Note: the PDK is modified. The flow below ran on IHP SG13G2 with a modified .lib file, in which the cells' delays, pin capacitances and power were randomly rescaled. The results are therefore not those of the original IHP SG13G2. The other PDK files (.lef, .gds, wire RC) are unchanged.

==> src/rtl/mem_access.sv <==
// mem_access: load/store stage between EX/MEM and MEM/WB with req/gnt/rvalid bus,
// lane alignment, misaligned/bus-error/timeout fault detection and upstream stall.
`default_nettype none

module mem_access #(
    parameter int TIMEOUT = 64,
    parameter int CNT_W   = 7
) (
    input  logic        clk,
    input  logic        cpurst_n,
    input  logic        ex2mem_wr_reg_ffout,
    input  logic [4:0]  ex2mem_wr_regindex_ffout,
    input  logic [31:0] ex2mem_wr_wdata_ffout,
    input  logic [31:0] ex2mem_memaddr_ffout,
    input  logic [31:0] ex2mem_wr_memwdata_ffout,
    input  logic [2:0]  ex2mem_mem_op_ffout,
    input  logic        ex2mem_mem_en_ffout,
    input  logic        ex2mem_load_ffout,
    input  logic        ex2mem_store_ffout,
    input  logic        ex2mem_exp_ffout,
    input  logic [31:0] ex2mem_pc_ffout,
    output logic        dbus_req,
    output logic        dbus_we,
    output logic [31:0] dbus_addr,
    output logic [3:0]  dbus_be,
    output logic [31:0] dbus_wdata,
    input  logic        dbus_gnt,
    input  logic        dbus_rvalid,
    input  logic [31:0] dbus_rdata,
    input  logic        dbus_err,
    output logic        memacc_stall,
    output logic        mem2wb_wr_reg,
    output logic [4:0]  mem2wb_wr_regindex,
    output logic [31:0] mem2wb_wr_wdata,
    output logic        mem2wb_exp,
    output logic [4:0]  mem2wb_causecode,
    output logic [31:0] mem2wb_mtval,
    output logic [31:0] mem2wb_pc
);

    typedef enum logic [1:0] {
        IDLE = 2'd0,
        REQ  = 2'd1,
        RESP = 2'd2
    } state_t;

    localparam logic [CNT_W-1:0] CNT_MAX = CNT_W'(TIMEOUT);
    localparam logic [CNT_W-1:0] CNT_PRE = CNT_W'(TIMEOUT - 1);

    state_t           state;
    logic [CNT_W-1:0] cnt;

    logic        access;
    logic        misaligned;
    logic        start;
    logic        timeout;
    logic        done;
    logic        acc_fault;
    logic [3:0]  be_c;
    logic [31:0] wdata_c;
    logic [31:0] rshift;
    logic [31:0] load_data;

    logic        wb_wr_reg;
    logic [31:0] wb_wdata;
    logic        wb_exp;
    logic [4:0]  wb_cause;
    logic [31:0] wb_mtval;

    always_comb begin
        access     = ex2mem_mem_en_ffout & (ex2mem_load_ffout | ex2mem_store_ffout)
                     & ~ex2mem_exp_ffout;
        misaligned = ((ex2mem_mem_op_ffout[1:0] == 2'b01) & ex2mem_memaddr_ffout[0])
                   | ((ex2mem_mem_op_ffout[1:0] == 2'b10) & (ex2mem_memaddr_ffout[1:0] != 2'b00));
        start      = access & ~misaligned;
        timeout    = (state != IDLE) & (cnt == CNT_MAX);
        done       = (state == RESP) & dbus_rvalid;
        acc_fault  = (done & dbus_err) | (timeout & ~done);
        // Gated by reset so every output reads 0 while reset is held
        memacc_stall = cpurst_n & (((state == IDLE) & start)
                                 | ((state == REQ) & ~timeout)
                                 | ((state == RESP) & ~dbus_rvalid & ~timeout));
    end

    always_comb begin
        be_c    = 4'b1111;
        wdata_c = ex2mem_wr_memwdata_ffout;
        case (ex2mem_mem_op_ffout[1:0])
            2'b00: begin
                be_c    = 4'b0001 << ex2mem_memaddr_ffout[1:0];
                wdata_c = {4{ex2mem_wr_memwdata_ffout[7:0]}};
            end
            2'b01: begin
                be_c    = 4'b0011 << ex2mem_memaddr_ffout[1:0];
                wdata_c = {2{ex2mem_wr_memwdata_ffout[15:0]}};
            end
            default: ;
        endcase
    end

    always_comb begin
        rshift    = dbus_rdata >> {ex2mem_memaddr_ffout[1:0], 3'b000};
        load_data = dbus_rdata;
        case (ex2mem_mem_op_ffout[1:0])
            2'b00:   load_data = ex2mem_mem_op_ffout[2] ? {24'd0, rshift[7:0]}
                                                        : {{24{rshift[7]}}, rshift[7:0]};
            2'b01:   load_data = ex2mem_mem_op_ffout[2] ? {16'd0, rshift[15:0]}
                                                        : {{16{rshift[15]}}, rshift[15:0]};
            default: load_data = dbus_rdata;
        endcase
    end

    // Next MEM/WB contents; only captured on cycles without stall
    always_comb begin
        wb_wr_reg = ex2mem_wr_reg_ffout;
        wb_wdata  = ex2mem_wr_wdata_ffout;
        wb_exp    = 1'b0;
        wb_cause  = 5'd0;
        wb_mtval  = 32'd0;
        if (state != IDLE) begin
            if (acc_fault) begin
                wb_wr_reg = 1'b0;
                wb_exp    = 1'b1;
                wb_cause  = ex2mem_load_ffout ? 5'd5 : 5'd7;
                wb_mtval  = ex2mem_memaddr_ffout;
            end else if (ex2mem_load_ffout) begin
                wb_wdata  = load_data;
            end else begin
                wb_wr_reg = 1'b0;
            end
        end else if (ex2mem_exp_ffout) begin
            wb_wr_reg = 1'b0;
            wb_exp    = 1'b1;
        end else if (access & misaligned) begin
            wb_wr_reg = 1'b0;
            wb_exp    = 1'b1;
            wb_cause  = ex2mem_load_ffout ? 5'd4 : 5'd6;
            wb_mtval  = ex2mem_memaddr_ffout;
        end
    end

    always_ff @(posedge clk or negedge cpurst_n) begin
        if (!cpurst_n) begin
            state      <= IDLE;
            cnt        <= '0;
            dbus_req   <= 1'b0;
            dbus_we    <= 1'b0;
            dbus_addr  <= 32'd0;
            dbus_be    <= 4'd0;
            dbus_wdata <= 32'd0;
        end else begin
            case (state)
                IDLE: begin
                    if (start) begin
                        state      <= REQ;
                        cnt        <= '0;
                        dbus_req   <= 1'b1;
                        dbus_we    <= ex2mem_store_ffout;
                        dbus_addr  <= {ex2mem_memaddr_ffout[31:2], 2'b00};
                        dbus_be    <= be_c;
                        dbus_wdata <= wdata_c;
                    end
                end
                REQ: begin
                    cnt <= cnt + 1'b1;
                    if (timeout) begin
                        state    <= IDLE;
                        dbus_req <= 1'b0;
                    end else if (dbus_gnt) begin
                        state    <= RESP;
                        dbus_req <= 1'b0;
                    end else if (cnt == CNT_PRE) begin
                        // Drop the request ahead of the timeout cycle
                        dbus_req <= 1'b0;
                    end
                end
                RESP: begin
                    cnt <= cnt + 1'b1;
                    if (dbus_rvalid || timeout) begin
                        state <= IDLE;
                    end
                end
                default: begin
                    state    <= IDLE;
                    dbus_req <= 1'b0;
                end
            endcase
        end
    end

    always_ff @(posedge clk or negedge cpurst_n) begin
        if (!cpurst_n) begin
            mem2wb_wr_reg      <= 1'b0;
            mem2wb_wr_regindex <= 5'd0;
            mem2wb_wr_wdata    <= 32'd0;
            mem2wb_exp         <= 1'b0;
            mem2wb_causecode   <= 5'd0;
            mem2wb_mtval       <= 32'd0;
            mem2wb_pc          <= 32'd0;
        end else if (!memacc_stall) begin
            mem2wb_wr_reg      <= wb_wr_reg;
            mem2wb_wr_regindex <= ex2mem_wr_regindex_ffout;
            mem2wb_wr_wdata    <= wb_wdata;
            mem2wb_exp         <= wb_exp;
            mem2wb_causecode   <= wb_cause;
            mem2wb_mtval       <= wb_mtval;
            mem2wb_pc          <= ex2mem_pc_ffout;
        end
    end

endmodule

`default_nettype wire

==> config.mk <==
export PLATFORM = ihp-sg13g2
export DESIGN_NAME = mem_access
export DESIGN_NICKNAME = d
export VERILOG_FILES = /design/src/rtl/mem_access.sv
export SDC_FILE = /design/constraint.sdc
export NUM_CORES = 1
export LEC_CHECK = 0
export BUFFER_PORTS_ARGS = -buffer_cell sg13g2_buf_2
export CORE_MARGIN = 20
export CORE_UTILIZATION = 35
export CTS_CLUSTER_DIAMETER = 100
export DETAILED_ROUTE_END_ITERATION = 8
export LIB_FILES = /design/modified/sg13g2_stdcell_typ_1p20V_25C.lib
export PLACE_DENSITY_LB_ADDON = 0.25
export SKIP_LAST_GASP = 1
export SYNTH_ARGS = -nofsm -noshare
export SYNTH_HDL_FRONTEND = slang
export SYNTH_SLANG_ARGS = --single-unit
==> constraint.sdc <==
create_clock -name clk -period 1.02 [get_ports clk]
set_input_delay 0.204 -clock clk [delete_from_list [all_inputs] [get_ports clk]]
set_output_delay 0.204 -clock clk [all_outputs]
set_load 0.1 [all_outputs]
==> ihp-sg13g2_excerpts/config.mk <==
# Excerpt of ihp-sg13g2/config.mk
# The design's config.mk overrides what is set with ?=.
export DONT_USE_CELLS += \
sg13g2_lgcp_1 \
sg13g2_sighold \
sg13g2_slgcp_1 \
sg13g2_dfrbp_2
export IO_PLACER_V ?= Metal2
export IO_PLACER_H ?= Metal3
export MIN_ROUTING_LAYER    ?= Metal2
export MAX_ROUTING_LAYER    ?= Metal5
==> ihp-sg13g2_excerpts/tech.lef <==
# Excerpt of ihp-sg13g2/lef/sg13g2_tech.lef
LAYER Metal2
  TYPE ROUTING ;
  DIRECTION VERTICAL ;
  PITCH 0.48 ;
  WIDTH 0.20 ;
END Metal2
LAYER Metal3
  TYPE ROUTING ;
  DIRECTION HORIZONTAL ;
  PITCH 0.42 ;
  WIDTH 0.20 ;
END Metal3
LAYER Metal4
  TYPE ROUTING ;
  DIRECTION VERTICAL ;
  PITCH 0.48 ;
  WIDTH 0.20 ;
END Metal4
LAYER Metal5
  TYPE ROUTING ;
  DIRECTION HORIZONTAL ;
  PITCH 0.42 ;
  WIDTH 0.20 ;
END Metal5
# Excerpt of ihp-sg13g2/lef/sg13g2_stdcell.lef
SITE CoreSite
  CLASS CORE ;
  SIZE 0.48 BY 3.78 ;
END CoreSite
==> ihp-sg13g2_excerpts/setRC.tcl <==
# Excerpt of ihp-sg13g2/setRC.tcl
# kohm/um and pF/um, for estimates until the routed wires are extracted.
set_layer_rc -layer Metal2 -resistance 2.53519E-03 -capacitance 1.69121E-04
set_layer_rc -layer Metal3 -resistance 1.54329E-03 -capacitance 1.82832E-04
set_layer_rc -layer Metal4 -resistance 6.31424E-04 -capacitance 1.66454E-04
set_layer_rc -layer Metal5 -resistance 6.84051E-04 -capacitance 8.57431E-05
set_wire_rc -signal -resistance 2.07259E-03 -capacitance 1.73072E-04
set_wire_rc -clock -resistance 2.48603E-03 -capacitance 1.44812E-04
==> ihp-sg13g2_excerpts/modified/cells.lib <==
/* modified .lib (not the original values) */
/* Excerpt of the modified library that the flow read. Cells: for some kinds of gate, the type with
   the most instances after synthesis of run 1. It also covers part of the worst setup path after
   layout of run 1. Some of that path's arcs have their delay table, with only the index points near
   the path's slews and loads. Of an arc's conditions, only those that set its delay on the path are
   kept. Further tables are examples, with their first few index points only. Everything else is
   left out. */
/* /design/modified/sg13g2_stdcell_typ_1p20V_25C.lib (modified) */
library (sg13g2_stdcell_typ_1p20V_25C) {
  delay_model : table_lookup;
  capacitive_load_unit (1,pf);
  leakage_power_unit : "1pW";
  time_unit : "1ns";
  voltage_unit : "1V";
  nom_voltage : 1.2;
  power_lut_template (POWER_7x7ds1) {
    variable_1 : input_transition_time;
    variable_2 : total_output_net_capacitance;
  }
  lu_table_template (TIMING_DELAY_7x7ds1) {
    variable_1 : input_net_transition;
    variable_2 : total_output_net_capacitance;
  }
  power_lut_template (passive_POWER_7x1ds1) {
    variable_1 : input_transition_time;
  }
  cell (sg13g2_a21oi_1) {
    area : 9.072;
    cell_leakage_power : 89.2921;
    pin (Y) {
      direction : "output";
      function : "!((A1*A2)+B1)";
      max_capacitance : 0.3;
    }
    pin (A1) {
      direction : "input";
      capacitance : 0.00277281;
    }
    pin (A2) {
      direction : "input";
      capacitance : 0.00280553;
    }
    pin (B1) {
      direction : "input";
      capacitance : 0.00264803;
    }
  }
  cell (sg13g2_a22oi_1) {
    area : 10.8486;
    pin (Y) {
      direction : "output";
      function : "!((A1*A2)+(B1*B2))";
      max_capacitance : 0.3;
      timing () {
        related_pin : "B2";
        timing_sense : negative_unate;
        timing_type : combinational;
        when : "(A1 * !A2)";
        cell_fall (TIMING_DELAY_7x7ds1) {
          index_1 ("0.0186, 0.0966");
          index_2 ("0.001, 0.0234, 0.039");
          values ( \
            "0.0183394, 0.0681092, 0.102045", \
            "0.0317207, 0.0903221, 0.124624" \
          );
        }
      }
    }
    pin (A1) {
      direction : "input";
      capacitance : 0.00285532;
    }
    pin (A2) {
      direction : "input";
      capacitance : 0.00284803;
    }
    pin (B1) {
      direction : "input";
      capacitance : 0.00279484;
    }
    pin (B2) {
      direction : "input";
      capacitance : 0.00277416;
    }
  }
  cell (sg13g2_and2_1) {
    area : 9.072;
    cell_leakage_power : 176.141;
    pin (X) {
      direction : "output";
      function : "(A*B)";
      max_capacitance : 0.3;
      timing () {
        related_pin : "A";
        timing_sense : positive_unate;
        timing_type : combinational;
        cell_rise (TIMING_DELAY_7x7ds1) {
          index_1 ("0.0186, 0.0966, 0.174");
          index_2 ("0.001, 0.0234, 0.039");
          values ( \
            "0.0331487, 0.067541, 0.0893925", \
            "0.0492436, 0.0841225, 0.105936", \
            "0.0598055, 0.0950975, 0.117024" \
          );
        }
      }
    }
    pin (A) {
      direction : "input";
      capacitance : 0.00305107;
    }
    pin (B) {
      direction : "input";
      capacitance : 0.00304334;
    }
  }
  cell (sg13g2_buf_1) {
    area : 7.2576;
    cell_leakage_power : 137.896;
    pin (X) {
      direction : "output";
      function : "A";
      max_capacitance : 0.3;
    }
    pin (A) {
      direction : "input";
      capacitance : 0.00248973;
    }
  }
  cell (sg13g2_buf_16) {
    area : 45.36;
    pin (X) {
      direction : "output";
      function : "A";
      max_capacitance : 4.8;
      timing () {
        related_pin : "A";
        timing_sense : positive_unate;
        timing_type : combinational;
        cell_rise (TIMING_DELAY_7x7ds1) {
          index_1 ("0.0186, 0.0966, 0.174");
          index_2 ("0.001, 0.3744");
          values ( \
            "0.0458951, 0.106552", \
            "0.0767602, 0.138396", \
            "0.0967813, 0.160071" \
          );
        }
      }
    }
    pin (A) {
      direction : "input";
      capacitance : 0.0187549;
    }
  }
  cell (sg13g2_dfrbpq_1) {
    area : 48.9888;
    cell_leakage_power : 408.413;
    pin (Q) {
      direction : "output";
      function : "IQ";
      max_capacitance : 0.3;
    }
    pin (CLK) {
      direction : "input";
      capacitance : 0.00324053;
      internal_power () {
        rise_power (passive_POWER_7x1ds1) {
          index_1 ("0.0186, 0.0966, 0.174");
          values ( \
            "0.00994212, 0.00959445, 0.00961821" \
          );
        }
      }
    }
    pin (D) {
      direction : "input";
      capacitance : 0.00166096;
    }
    pin (RESET_B) {
      direction : "input";
      capacitance : 0.00595139;
    }
    ff (IQ,IQN) {
      clear : "RESET_B'";
      clocked_on : "CLK";
      next_state : "D";
    }
  }
  cell (sg13g2_dfrbpq_2) {
    area : 50.8032;
    pin (Q) {
      direction : "output";
      function : "IQ";
      max_capacitance : 0.6;
      timing () {
        related_pin : "CLK";
        timing_sense : non_unate;
        timing_type : rising_edge;
        cell_rise (TIMING_DELAY_7x7ds1) {
          index_1 ("0.0186, 0.0966, 0.174");
          index_2 ("0.001, 0.0468");
          values ( \
            "0.0870891, 0.124407", \
            "0.106615, 0.143928", \
            "0.119972, 0.157277" \
          );
        }
      }
    }
    pin (CLK) {
      direction : "input";
      capacitance : 0.0032515;
    }
    pin (D) {
      direction : "input";
      capacitance : 0.00166524;
    }
    pin (RESET_B) {
      direction : "input";
      capacitance : 0.00600294;
    }
    ff (IQ,IQN) {
      clear : "RESET_B'";
      clocked_on : "CLK";
      next_state : "D";
    }
  }
  cell (sg13g2_inv_1) {
    area : 5.4432;
    cell_leakage_power : 97.0249;
    pin (Y) {
      direction : "output";
      function : "!(A)";
      max_capacitance : 0.3;
    }
    pin (A) {
      direction : "input";
      capacitance : 0.00283878;
    }
  }
  cell (sg13g2_inv_8) {
    area : 18.144;
    pin (Y) {
      direction : "output";
      function : "!(A)";
      max_capacitance : 2.4;
      timing () {
        related_pin : "A";
        timing_sense : negative_unate;
        timing_type : combinational;
        cell_rise (TIMING_DELAY_7x7ds1) {
          index_1 ("0.0186, 0.0966");
          index_2 ("0.001, 0.1872, 0.312");
          values ( \
            "0.0142086, 0.0736263, 0.11143", \
            "0.0261432, 0.110503, 0.149836" \
          );
        }
      }
    }
    pin (A) {
      direction : "input";
      capacitance : 0.0222262;
    }
  }
  cell (sg13g2_mux2_1) {
    area : 18.144;
    cell_leakage_power : 357.192;
    pin (X) {
      direction : "output";
      function : "(!S*A0)+(S*A1)";
      max_capacitance : 0.3;
      timing () {
        related_pin : "A0";
        timing_sense : positive_unate;
        timing_type : combinational;
        cell_rise (TIMING_DELAY_7x7ds1) {
          index_1 ("0.0186, 0.0966");
          index_2 ("0.001, 0.0234, 0.039");
          values ( \
            "0.0466575, 0.0883638, 0.114579", \
            "0.0676308, 0.109534, 0.135806" \
          );
        }
      }
      internal_power () {
        related_pin : "S";
        rise_power (POWER_7x7ds1) {
          index_1 ("0.0186, 0.0966");
          index_2 ("0.001, 0.0234");
          values ( \
            "0.0125259, 0.0130512", \
            "0.0123999, 0.0128985" \
          );
        }
      }
    }
    pin (A0) {
      direction : "input";
      capacitance : 0.00239127;
    }
    pin (A1) {
      direction : "input";
      capacitance : 0.00248076;
    }
    pin (S) {
      direction : "input";
      capacitance : 0.00434327;
    }
  }
  cell (sg13g2_nand2_1) {
    area : 7.2576;
    cell_leakage_power : 69.0588;
    pin (Y) {
      direction : "output";
      function : "!(A*B)";
      max_capacitance : 0.3;
    }
    pin (A) {
      direction : "input";
      capacitance : 0.00279935;
    }
    pin (B) {
      direction : "input";
      capacitance : 0.00288878;
    }
  }
  cell (sg13g2_nand2b_1) {
    area : 9.072;
    pin (Y) {
      direction : "output";
      function : "!(!A_N*B)";
      max_capacitance : 0.3;
      timing () {
        related_pin : "B";
        timing_sense : negative_unate;
        timing_type : combinational;
        cell_fall (TIMING_DELAY_7x7ds1) {
          index_1 ("0.0186, 0.0966");
          index_2 ("0.001, 0.0234, 0.039");
          values ( \
            "0.0257417, 0.0901041, 0.133594", \
            "0.041595, 0.114217, 0.158336" \
          );
        }
      }
    }
    pin (A_N) {
      direction : "input";
      capacitance : 0.00217491;
    }
    pin (B) {
      direction : "input";
      capacitance : 0.00293461;
    }
  }
  cell (sg13g2_nor2_1) {
    area : 7.2576;
    cell_leakage_power : 139.311;
    pin (Y) {
      direction : "output";
      function : "!(A+B)";
      max_capacitance : 0.3;
      timing () {
        related_pin : "A";
        timing_sense : negative_unate;
        timing_type : combinational;
        cell_rise (TIMING_DELAY_7x7ds1) {
          index_1 ("0.0186, 0.0966");
          index_2 ("0.001, 0.0234");
          values ( \
            "0.0268467, 0.110667", \
            "0.0419908, 0.130586" \
          );
        }
      }
    }
    pin (A) {
      direction : "input";
      capacitance : 0.00398329;
    }
    pin (B) {
      direction : "input";
      capacitance : 0.00382397;
    }
  }
  cell (sg13g2_o21ai_1) {
    area : 9.072;
    cell_leakage_power : 139.304;
    pin (Y) {
      direction : "output";
      function : "!((A1+A2)*B1)";
      max_capacitance : 0.3;
      timing () {
        related_pin : "A1";
        timing_sense : negative_unate;
        timing_type : combinational;
        cell_rise (TIMING_DELAY_7x7ds1) {
          index_1 ("0.0186, 0.0966");
          index_2 ("0.001, 0.0234");
          values ( \
            "0.0387681, 0.129704", \
            "0.055302, 0.148499" \
          );
        }
      }
      internal_power () {
        related_pin : "B1";
        rise_power (POWER_7x7ds1) {
          index_1 ("0.0186, 0.0966, 0.174");
          index_2 ("0.001, 0.0234");
          values ( \
            "0.00163983, 0.00213711", \
            "0.00149133, 0.00190857", \
            "0.0016349, 0.0017685" \
          );
        }
      }
    }
    pin (A1) {
      direction : "input";
      capacitance : 0.00310183;
    }
    pin (A2) {
      direction : "input";
      capacitance : 0.00307335;
    }
    pin (B1) {
      direction : "input";
      capacitance : 0.00295286;
    }
  }
  cell (sg13g2_or2_1) {
    area : 9.072;
    cell_leakage_power : 95.3628;
    pin (X) {
      direction : "output";
      function : "(A+B)";
      max_capacitance : 0.3;
      timing () {
        related_pin : "A";
        timing_sense : positive_unate;
        timing_type : combinational;
        cell_rise (TIMING_DELAY_7x7ds1) {
          index_1 ("0.0186, 0.0966, 0.174");
          index_2 ("0.001, 0.0234, 0.039");
          values ( \
            "0.0332564, 0.0721812, 0.0978067", \
            "0.0551829, 0.0944165, 0.120073", \
            "0.0693232, 0.10907, 0.134702" \
          );
        }
      }
    }
    pin (A) {
      direction : "input";
      capacitance : 0.00286375;
    }
    pin (B) {
      direction : "input";
      capacitance : 0.00266466;
    }
  }
  cell (sg13g2_tielo) {
    area : 7.2576;
    cell_leakage_power : 47.4354;
    pin (L_LO) {
      direction : "output";
      function : "0";
    }
  }
}
# results with the modified .lib
The excerpt's cells in the synthesized netlist of run 1
Instances and area
  dfrbpq_1: count 183, total area 8965.0 um2
  o21ai_1: count 96, total area 870.9 um2
  nand2_1: count 89, total area 645.9 um2
  a21oi_1: count 80, total area 725.8 um2
  mux2_1: count 78, total area 1415.2 um2
  inv_1: count 44, total area 239.5 um2
  a22oi_1: count 42, total area 455.6 um2
  nor2_1: count 31, total area 225.0 um2
  nand2b_1: count 21, total area 190.5 um2
  buf_1: count 20, total area 145.2 um2
  and2_1: count 6, total area 54.4 um2
  buf_16: count 4, total area 181.4 um2
  or2_1: count 3, total area 27.2 um2
  inv_8: count 1, total area 18.1 um2
  tielo: count 1, total area 7.3 um2
  types not in the excerpt (16): count 113, total area 1422.5 um2
  total: count 812, total area 15589.6 um2

Slew, load and delay along the final worst setup path of run 1
Loads are pin plus wire capacitance. Wire resistance can move a delay away from a plain table lookup.
Start of the path
  kind: register to output
  clock arrival at the launching flip-flop: 0.2989 ns
Arcs
  dfrbpq_2: arc CLK to Q, transitions rise to rise, wire delay to the input 0.0000 ns, input slew 0.0227 ns, load 0.0203 pF, cell delay 0.1036 ns
  buf_2: arc A to X, transitions rise to rise, wire delay to the input 0.0004 ns, input slew 0.0278 ns, load 0.0106 pF, cell delay 0.0617 ns
  nand2b_1: arc B to Y, transitions rise to fall, wire delay to the input 0.0001 ns, input slew 0.0269 ns, load 0.0073 pF, cell delay 0.0458 ns
  o21ai_1: arc A1 to Y, transitions fall to rise, wire delay to the input 0.0000 ns, input slew 0.0374 ns, load 0.0112 pF, cell delay 0.0841 ns
  a22oi_1: arc B2 to Y, transitions rise to fall, wire delay to the input 0.0002 ns, input slew 0.0814 ns, load 0.0034 pF, cell delay 0.0351 ns
  nand2b_2: arc A_N to Y, transitions fall to fall, wire delay to the input 0.0000 ns, input slew 0.0302 ns, load 0.0264 pF, cell delay 0.1002 ns
  inv_8: arc A to Y, transitions fall to rise, wire delay to the input 0.0003 ns, input slew 0.0689 ns, load 0.0376 pF, cell delay 0.0363 ns
  buf_16: arc A to X, transitions rise to rise, wire delay to the input 0.0015 ns, input slew 0.0297 ns, load 0.1079 pF, cell delay 0.0661 ns
End of the path
  arrival time: 0.8375 ns
  required time: 0.8160 ns
  slack: -0.0215 ns

# results with the modified .lib
==> key figures, run 1 <==
Setup path
  – Crit path launch type: flip-flop
  – CP Launch Point: state[1]
  – CP Max Fanout: 3
  – Slowest-stage cell, CP: dfrbpq_2
  – Kind of critical path: flip-flop to output port
  – Crit path arrival time: 0.84 ns
  – WP data required: slightly above 0.8 ns
  – Reg2Reg Setup Slack: 0.08 ns
  – CP bufs+invs: 3
  – Crit-path max cell delay: approximately 0.10 ns
  – Worst path cell trace: buf_2 > nand2b_1 > o21ai_1 > a22oi_1 > nand2b_2 > inv_8 > buf_16
  – Depth of the most critical reg-to-reg path: 12
  – CP Depth: 7
  – Setup crit end kind: output port
  – CP top delay family: buffers and inverters
  – R2r startpoint: state[1]
  – Critical R2R Capture: mem2wb_wr_wdata[14]

Final layout
  – Layout Utilization: just over 50%
  – Diodes inserted: 0
  – Area Growth Syn to Fin: 42.59%
  – Proportion of layout cells with a drive suffix above 1: approximately 35%
  – Nets: roughly 1500
  – # fillers: about 2500

Detailed routing
  – TritonRoute pass-1 iters: 4
  – 1st-iter DRT viols: around 370
  – WL/cell: around 32 um
  – Routed WL: 44670 um
  – DR vias/cell: around 5.7
  – Routed Antenna Nets: 0
  – Via count: between 7000 and 8000
  – DRC: 0

Min path
  – Hold Crit Start: ex2mem_wr_wdata_ffout[2]
  – Min-Delay Path Class: primary input to flip-flop
  – Hold Crit Depth: 3
  – Hold Path End: mem2wb_wr_wdata[2]

STA
  – Least-Margin Pin Slew: approximately 0.22 ns
  – RSZ-0062 raised after global routing: yes
  – Max-fanout violation count: 1
  – Setup slack after layout: -0.02148 ns
  – Maximum clock rate: about 960 MHz
  – Minimum clock period: approximately 1.0 ns
  – Setup Skew: about 0.015 ns
  – Final Setup Violations: 1
  – Final slew viol count: 0
  – Final Cycle Share: 102.1%
  – Max-slew headroom: 91.06%
  – Hold WS: between 0.02 and 0.03 ns
  – Final hold violations: 0

Run status
  – Failing checks: max-fanout violations, negative setup slack
  – Status: finished, violations left

Power
  – Maximum vdd drop: about 0.029 V
  – Leakage power: around 1.4 uW
  – Power Dens Cells: 1469 nW/um^2

Die
  – Top Ports: roughly 360
  – Row count: between 50 and 60
  – Core area: about 44000 sq um
  – Die width: between 200 and 300 um
  – Die area: about 63000 sq um
  – Die Span Y: 251.1 um
  – TAP cells: 0
  – Initial Util: about 36%

Synth
  – Commonest cells post-synth: dfrbpq_1, o21ai_1, nand2_1
  – Synth Warn #: 1
  – Primary FF master, synth: dfrbpq_1
  – Cells after Synth: ~810
  – Cell Area, Synth: about 16000 sq um
  – Post-synthesis cell type count: 31
  – Post-synth top area share: roughly 58%
  – Yosys top cell by area: dfrbpq_1
  – Sequential fraction of the synthesis area: roughly 58%
  – Most numerous cell in the Yosys netlist: dfrbpq_1
  – Mean Syn Cell Area: a little under 20 sq um
  – Synthesized flop and latch total: about 180
  – Largest cells by area after synthesis: dfrbpq_1, mux2_1, o21ai_1

GRT
  – First-pass GRT wire length: 62780 um
  – Largest net degree at the start of global routing: 17
  – Remaining global-route overflow: 0
  – Gr usage total: roughly 9%
  – Vias in the first global route: ~8200
  – Initial antenna violation count: 0

CTS
  – Sink Count: 183
  – CTS root buf: buf_8
  – Cts bufs inserted: slightly below 50
  – CTS tree: built
  – Htree depth: 5
  – Worst-Skew Late Latency: between 0.3 and 0.4 ns
  – Longest Clk Path Bufs: 3
  – Reg clk slew, reported paths: approximately 0.02 ns

Placement
  – Number of buffers added on ports: 352
  – Routability Congestion: a little under 0.6
  – Hpwl dp: 35110 um

Flow run
  – Max-cap violation count: 0
layer usage:
metal | track usage (%) | wire [um] | vias to the layer above
Metal5 | 0 | 0 | -
Metal4 | 0.1950 | 1261 | 0
Metal3 | 14.57 | 19980 | 133
Metal2 | 21.73 | 23420 | 3694
Metal1 | - | - | 4081
tightest hold or removal path: cells and delay by family:
| family | cells | cell delay, ns |
|---|---|---|
| buf+inv | 1 | 0.05 |
| compound gates | 2 | 0.07 |
worst max-delay path by stage:
stage,end,slack [ns]
floorplan,memacc_stall,0.02
CTS,memacc_stall,-0.08
global placement,mem2wb_mtval[5],-0.01
detailed placement,mem2wb_mtval[19],-0.007
finish,memacc_stall,-0.02
global route,memacc_stall,-0.07
through the flow:
step | setup TNS [ns] | cells | area, sq um | power [uW] | setup slack, ns
after floorplan | 0 | 815 | 15610 | 22740 | 0.01967
after global placement | -0.1106 | 1240 | 19420 | 25810 | -0.009566
after detailed placement | -0.05155 | 1240 | 19420 | 25880 | -0.006882
after CTS | -0.08403 | 1353 | 21830 | 32740 | -0.08403
after global routing | -0.07345 | 1378 | 22230 | 33840 | -0.07345
final | -0.02148 | 1378 | 22230 | 32650 | -0.02148
layout make-up:
class / count / area [sq um] / area share [%]
timing repair buffer: 568 / 5931 / 26.68
sequential: 183 / 8969 / 40.34
multi-input combinational: 520 / 5460 / 24.56
clock buffer: 58 / 1586 / 7.133
tie: 4 / 29.03 / 0.1306
inverter: 45 / 257.6 / 1.159
layout by cell type (no fill, tap or decap), types with 3 or more instances in the layout:
cell type	instances
a21o_1	6
nand2_1	89
nand2b_1	19
nor2_1	31
nand3_1	12
a21oi_1	80
buf_16	20
o21ai_1	96
buf_4	10
buf_2	385
nor2b_1	20
nor3_1	10
a22oi_1	42
nand3b_1	3
dlygate4sd3_1	67
nand4_1	6
inv_1	44
and2_1	6
mux2_1	78
tielo	4
buf_8	51
dfrbpq_1	181
a221oi_1	7
buf_1	93
kinds of logic after synthesis:
kind of cell | after synthesis | share of synthesized area (%)
multiplexers | 79 | 9.322
buffers and inverters | 108 | 7.519
AND/OR/NAND/NOR | 210 | 11.30
AO/OA/AOI/OAI | 231 | 14.31
other | 1 | 0.04655
flip-flops | 183 | 57.51
where the power goes:
part / switching [uW] / internal, uW
sequential: 898 / 11600
combinational: 10400 / 3150
clock: 2570 / 4050
repair_timing:
item | in CTS | in global routing
gates resized for setup | 3 | 5
pin swaps | 3 | 4
hold endpoints to repair | 55 | 36
setup buffers | 9 | 4
hold buffers | 46 | 21
endpoints found under the setup margin | 1 | 10
(Power assumes the default switching activity.)
==> run 2, diff against run 1 <==
--- a/config.mk
+++ b/config.mk
@@ -10,6 +10,7 @@
 export CORE_UTILIZATION = 35
 export CTS_CLUSTER_DIAMETER = 100
 export DETAILED_ROUTE_END_ITERATION = 8
+export HOLD_SLACK_MARGIN = 0.15
 export LIB_FILES = /design/modified/sg13g2_stdcell_typ_1p20V_25C.lib
 export PLACE_DENSITY_LB_ADDON = 0.25
 export SKIP_LAST_GASP = 1
# results with the modified .lib
==> run 2 against run 1 <==
The flow still finishes with violations (max-fanout violations, negative setup slack). Power up 1.6%. Via count up 9.3%. Sequential cell count did not move. First-iteration DRC count grew 55%. Sequential power about the same. Clock-buffer cell count unchanged. Sequential share of layout area shrank 3.5 points. Cell area grew 9.6%. Wire length increased by 6.6%. Core utilization increased by 4.9 points. Largest power group unchanged.
==> key figures, run 2 (synthesis gave the netlist of run 1 again) <==
Run status
  – Status: finished, violations left
  – Failing checks: max-fanout violations, negative setup slack

Placement
  – Number of buffers added on ports: between 300 and 400
  – Cell Area, Placed: 19420 sq um
  – Hpwl dp: roughly 35000 um
  – Dpl cells: ~1200
  – Routability Congestion: slightly below 0.6
  – Place WS: -0.006882 ns

STA
  – Final Setup Violations: 2
  – Minimum clock period: ~1.0 ns
  – Least-Margin Pin Slew: between 0.2 and 0.25 ns
  – Final hold violations: 0
  – Max-fanout violation count: 1
  – Setup slack after layout: -0.02355 ns
  – Final Cycle Share: 102.3%
  – Final slew viol count: 0
  – Maximum clock rate: 958.3 MHz
  – RSZ-0062 raised after global routing: yes
  – Max-slew headroom: 90.78%
  – Setup Skew: 0.01581 ns

Setup path
  – R2r startpoint: state[1]
  – CP Launch Point: state[1]
  – Kind of critical path: flip-flop to output port
  – Worst path cell trace: buf_2 > nand2b_1 > o21ai_1 > a22oi_1 > nand2b_2 > inv_8 > buf_16
  – WP data required: roughly 0.8 ns
  – CP top delay family: buffers and inverters
  – Crit-path max cell delay: roughly 0.1 ns
  – CP bufs+invs: 3
  – Crit path launch type: flip-flop
  – CP Max Fanout: 3
  – Setup crit end kind: output port
  – Crit path arrival time: around 0.84 ns
  – Slowest-stage cell, CP: dfrbpq_2

Final layout
  – Layout Cells excl Fill: between 1500 and 2000
  – Layout Utilization: between 50% and 60%
  – Diodes inserted: 0
  – Area of the multi-input gates: around 5500 sq um
  – Nets: 1679
  – Commonest non-fill, non-tap cells in the layout: buf_2, dlygate4sd3_1, dfrbpq_1
  – Reg area: 8969 sq um
  – Final instance area: between 20000 and 25000 sq um
  – Commonest non-fill, non-tap cell in the layout: buf_2
  – Proportion of layout cells with a drive suffix above 1: between 30% and 40%
  – # fillers: 2318
  – Area Growth Syn to Fin: 56.27%

Die
  – Die area: around 63000 sq um
  – Row count: between 50 and 60
  – TAP cells: 0
  – Initial Util: between 30% and 40%
  – Die Span Y: 251.1 um
  – Die width: 251.1 um
  – Core area: about 44000 sq um
  – Top Ports: 357

GRT
  – Remaining global-route overflow: 0
  – Vias in the first global route: 8917
  – First-pass GRT wire length: 68080 um
  – Gr usage total: 9.644%
  – Largest net degree at the start of global routing: 17
  – Initial antenna violation count: 0

Detailed routing
  – Routed WL: 47600 um
  – 1st-iter DRT viols: roughly 580
  – WL/cell: between 30 and 40 um
  – TritonRoute pass-1 iters: 4
  – DR WL Metal4: ~1800 um
  – DRC: 0
  – Metal2 Wirelength: 25210 um
  – DR vias/cell: 5.729
  – Via count: 8640
  – Metal3 WL: 20580 um
  – Routed Antenna Nets: 0

Power
  – Maximum vdd drop: 0.02963 V
  – Leakage power: 1.308 uW
  – Tot Pwr: between 30000 and 40000 uW
  – Power Dens Cells: 1361 nW/um^2

Min path
  – Min-Delay Path Class: flip-flop to flip-flop
  – Hold Crit Start: mem2wb_wr_wdata[20]

CTS
  – Reg clk slew, reported paths: 0.02 ns
  – CTS root buf: buf_8
  – Sink Count: 183
  – Htree depth: 5
  – Cts bufs inserted: 49
  – Longest Clk Path Bufs: 3
  – Worst-Skew Late Latency: approximately 0.31 ns
  – CTS tree: built

Flow run
  – Max-cap violation count: 0
[run 2: cell count changes in the layout (fill, tap and decap cells not counted)]
| cell | change |
|---|---|
| buf_4 | +1 |
| dlygate4sd3_1 | +130 |
| inv_1 | -1 |
| inv_2 | +1 |
| buf_1 | -1 |
[run 2: path summary, 6_finish.rpt]
check	end	depth (start not counted)	slack (ns)
max in group asynchronous	mem2wb_mtval[14]	4	0.51
min in group asynchronous	mem2wb_causecode[1]	2	0.17
setup / recovery	memacc_stall	7	-0.02
hold reg to reg	mem2wb_wr_wdata[20]	2	0.15
hold / removal	mem2wb_wr_wdata[20]	2	0.15
setup reg to reg	mem2wb_wr_wdata[14]	12	0.07
[run 2: worst reg2reg max path: cells and delay by family, from the launching register on]
kind / cells / stage delay [ns]
buffers and inverters: 6 / 0.46
AND/OR/NAND/NOR: 3 / 0.19
AO/OA/AOI/OAI: 3 / 0.14
flip-flops: 1 / 0.10
[run 2: timing repair]
| action | 4_1_cts | 5_1_grt |
|---|---|---|
| endpoints found under the setup margin | 1 | 17 |
| hold buffers | 197 | 1 |
| setup buffers | 9 | 4 |
| pin swaps | 3 | 4 |
| gates resized for setup | 3 | 8 |
| endpoints found under the hold margin | 176 | 2 |
[run 2: metrics by stage]
stage	setup TNS, ns	hold slack, ns
finish	-0.02632	0.1480
global route	-0.2488	0.1536
CTS	-0.5037	0.1501
detailed placement	-0.05155	0.1444
global placement	-0.1106	0.1423
floorplan	0	0.1505
[run 2: report_power, final]
| part | switching [uW] | internal, uW |
|---|---|---|
| registers | 912 | 11600 |
| logic | 10500 | 3520 |
| clock network | 2580 | 4050 |
| total | 14000 | 19200 |
[run 2: per-layer routing]
| metal | part of all wire (%) | GRT usage, % | up-vias |
|---|---|---|---|
| Metal5 | 0.036 | 0 | - |
| Metal1 | - | - | 4345 |
| Metal2 | 53 | 24.39 | 4036 |
| Metal4 | 3.8 | 0.1532 | 2 |
| Metal3 | 43 | 15.03 | 257 |
[run 2: layout make-up]
cell class	instances	area share, %
timing repair buffer	698	33.09
tie	4	0.1192
sequential	183	36.81
inverter	45	1.065
multi-input combinational	520	22.41
clock buffer	58	6.509
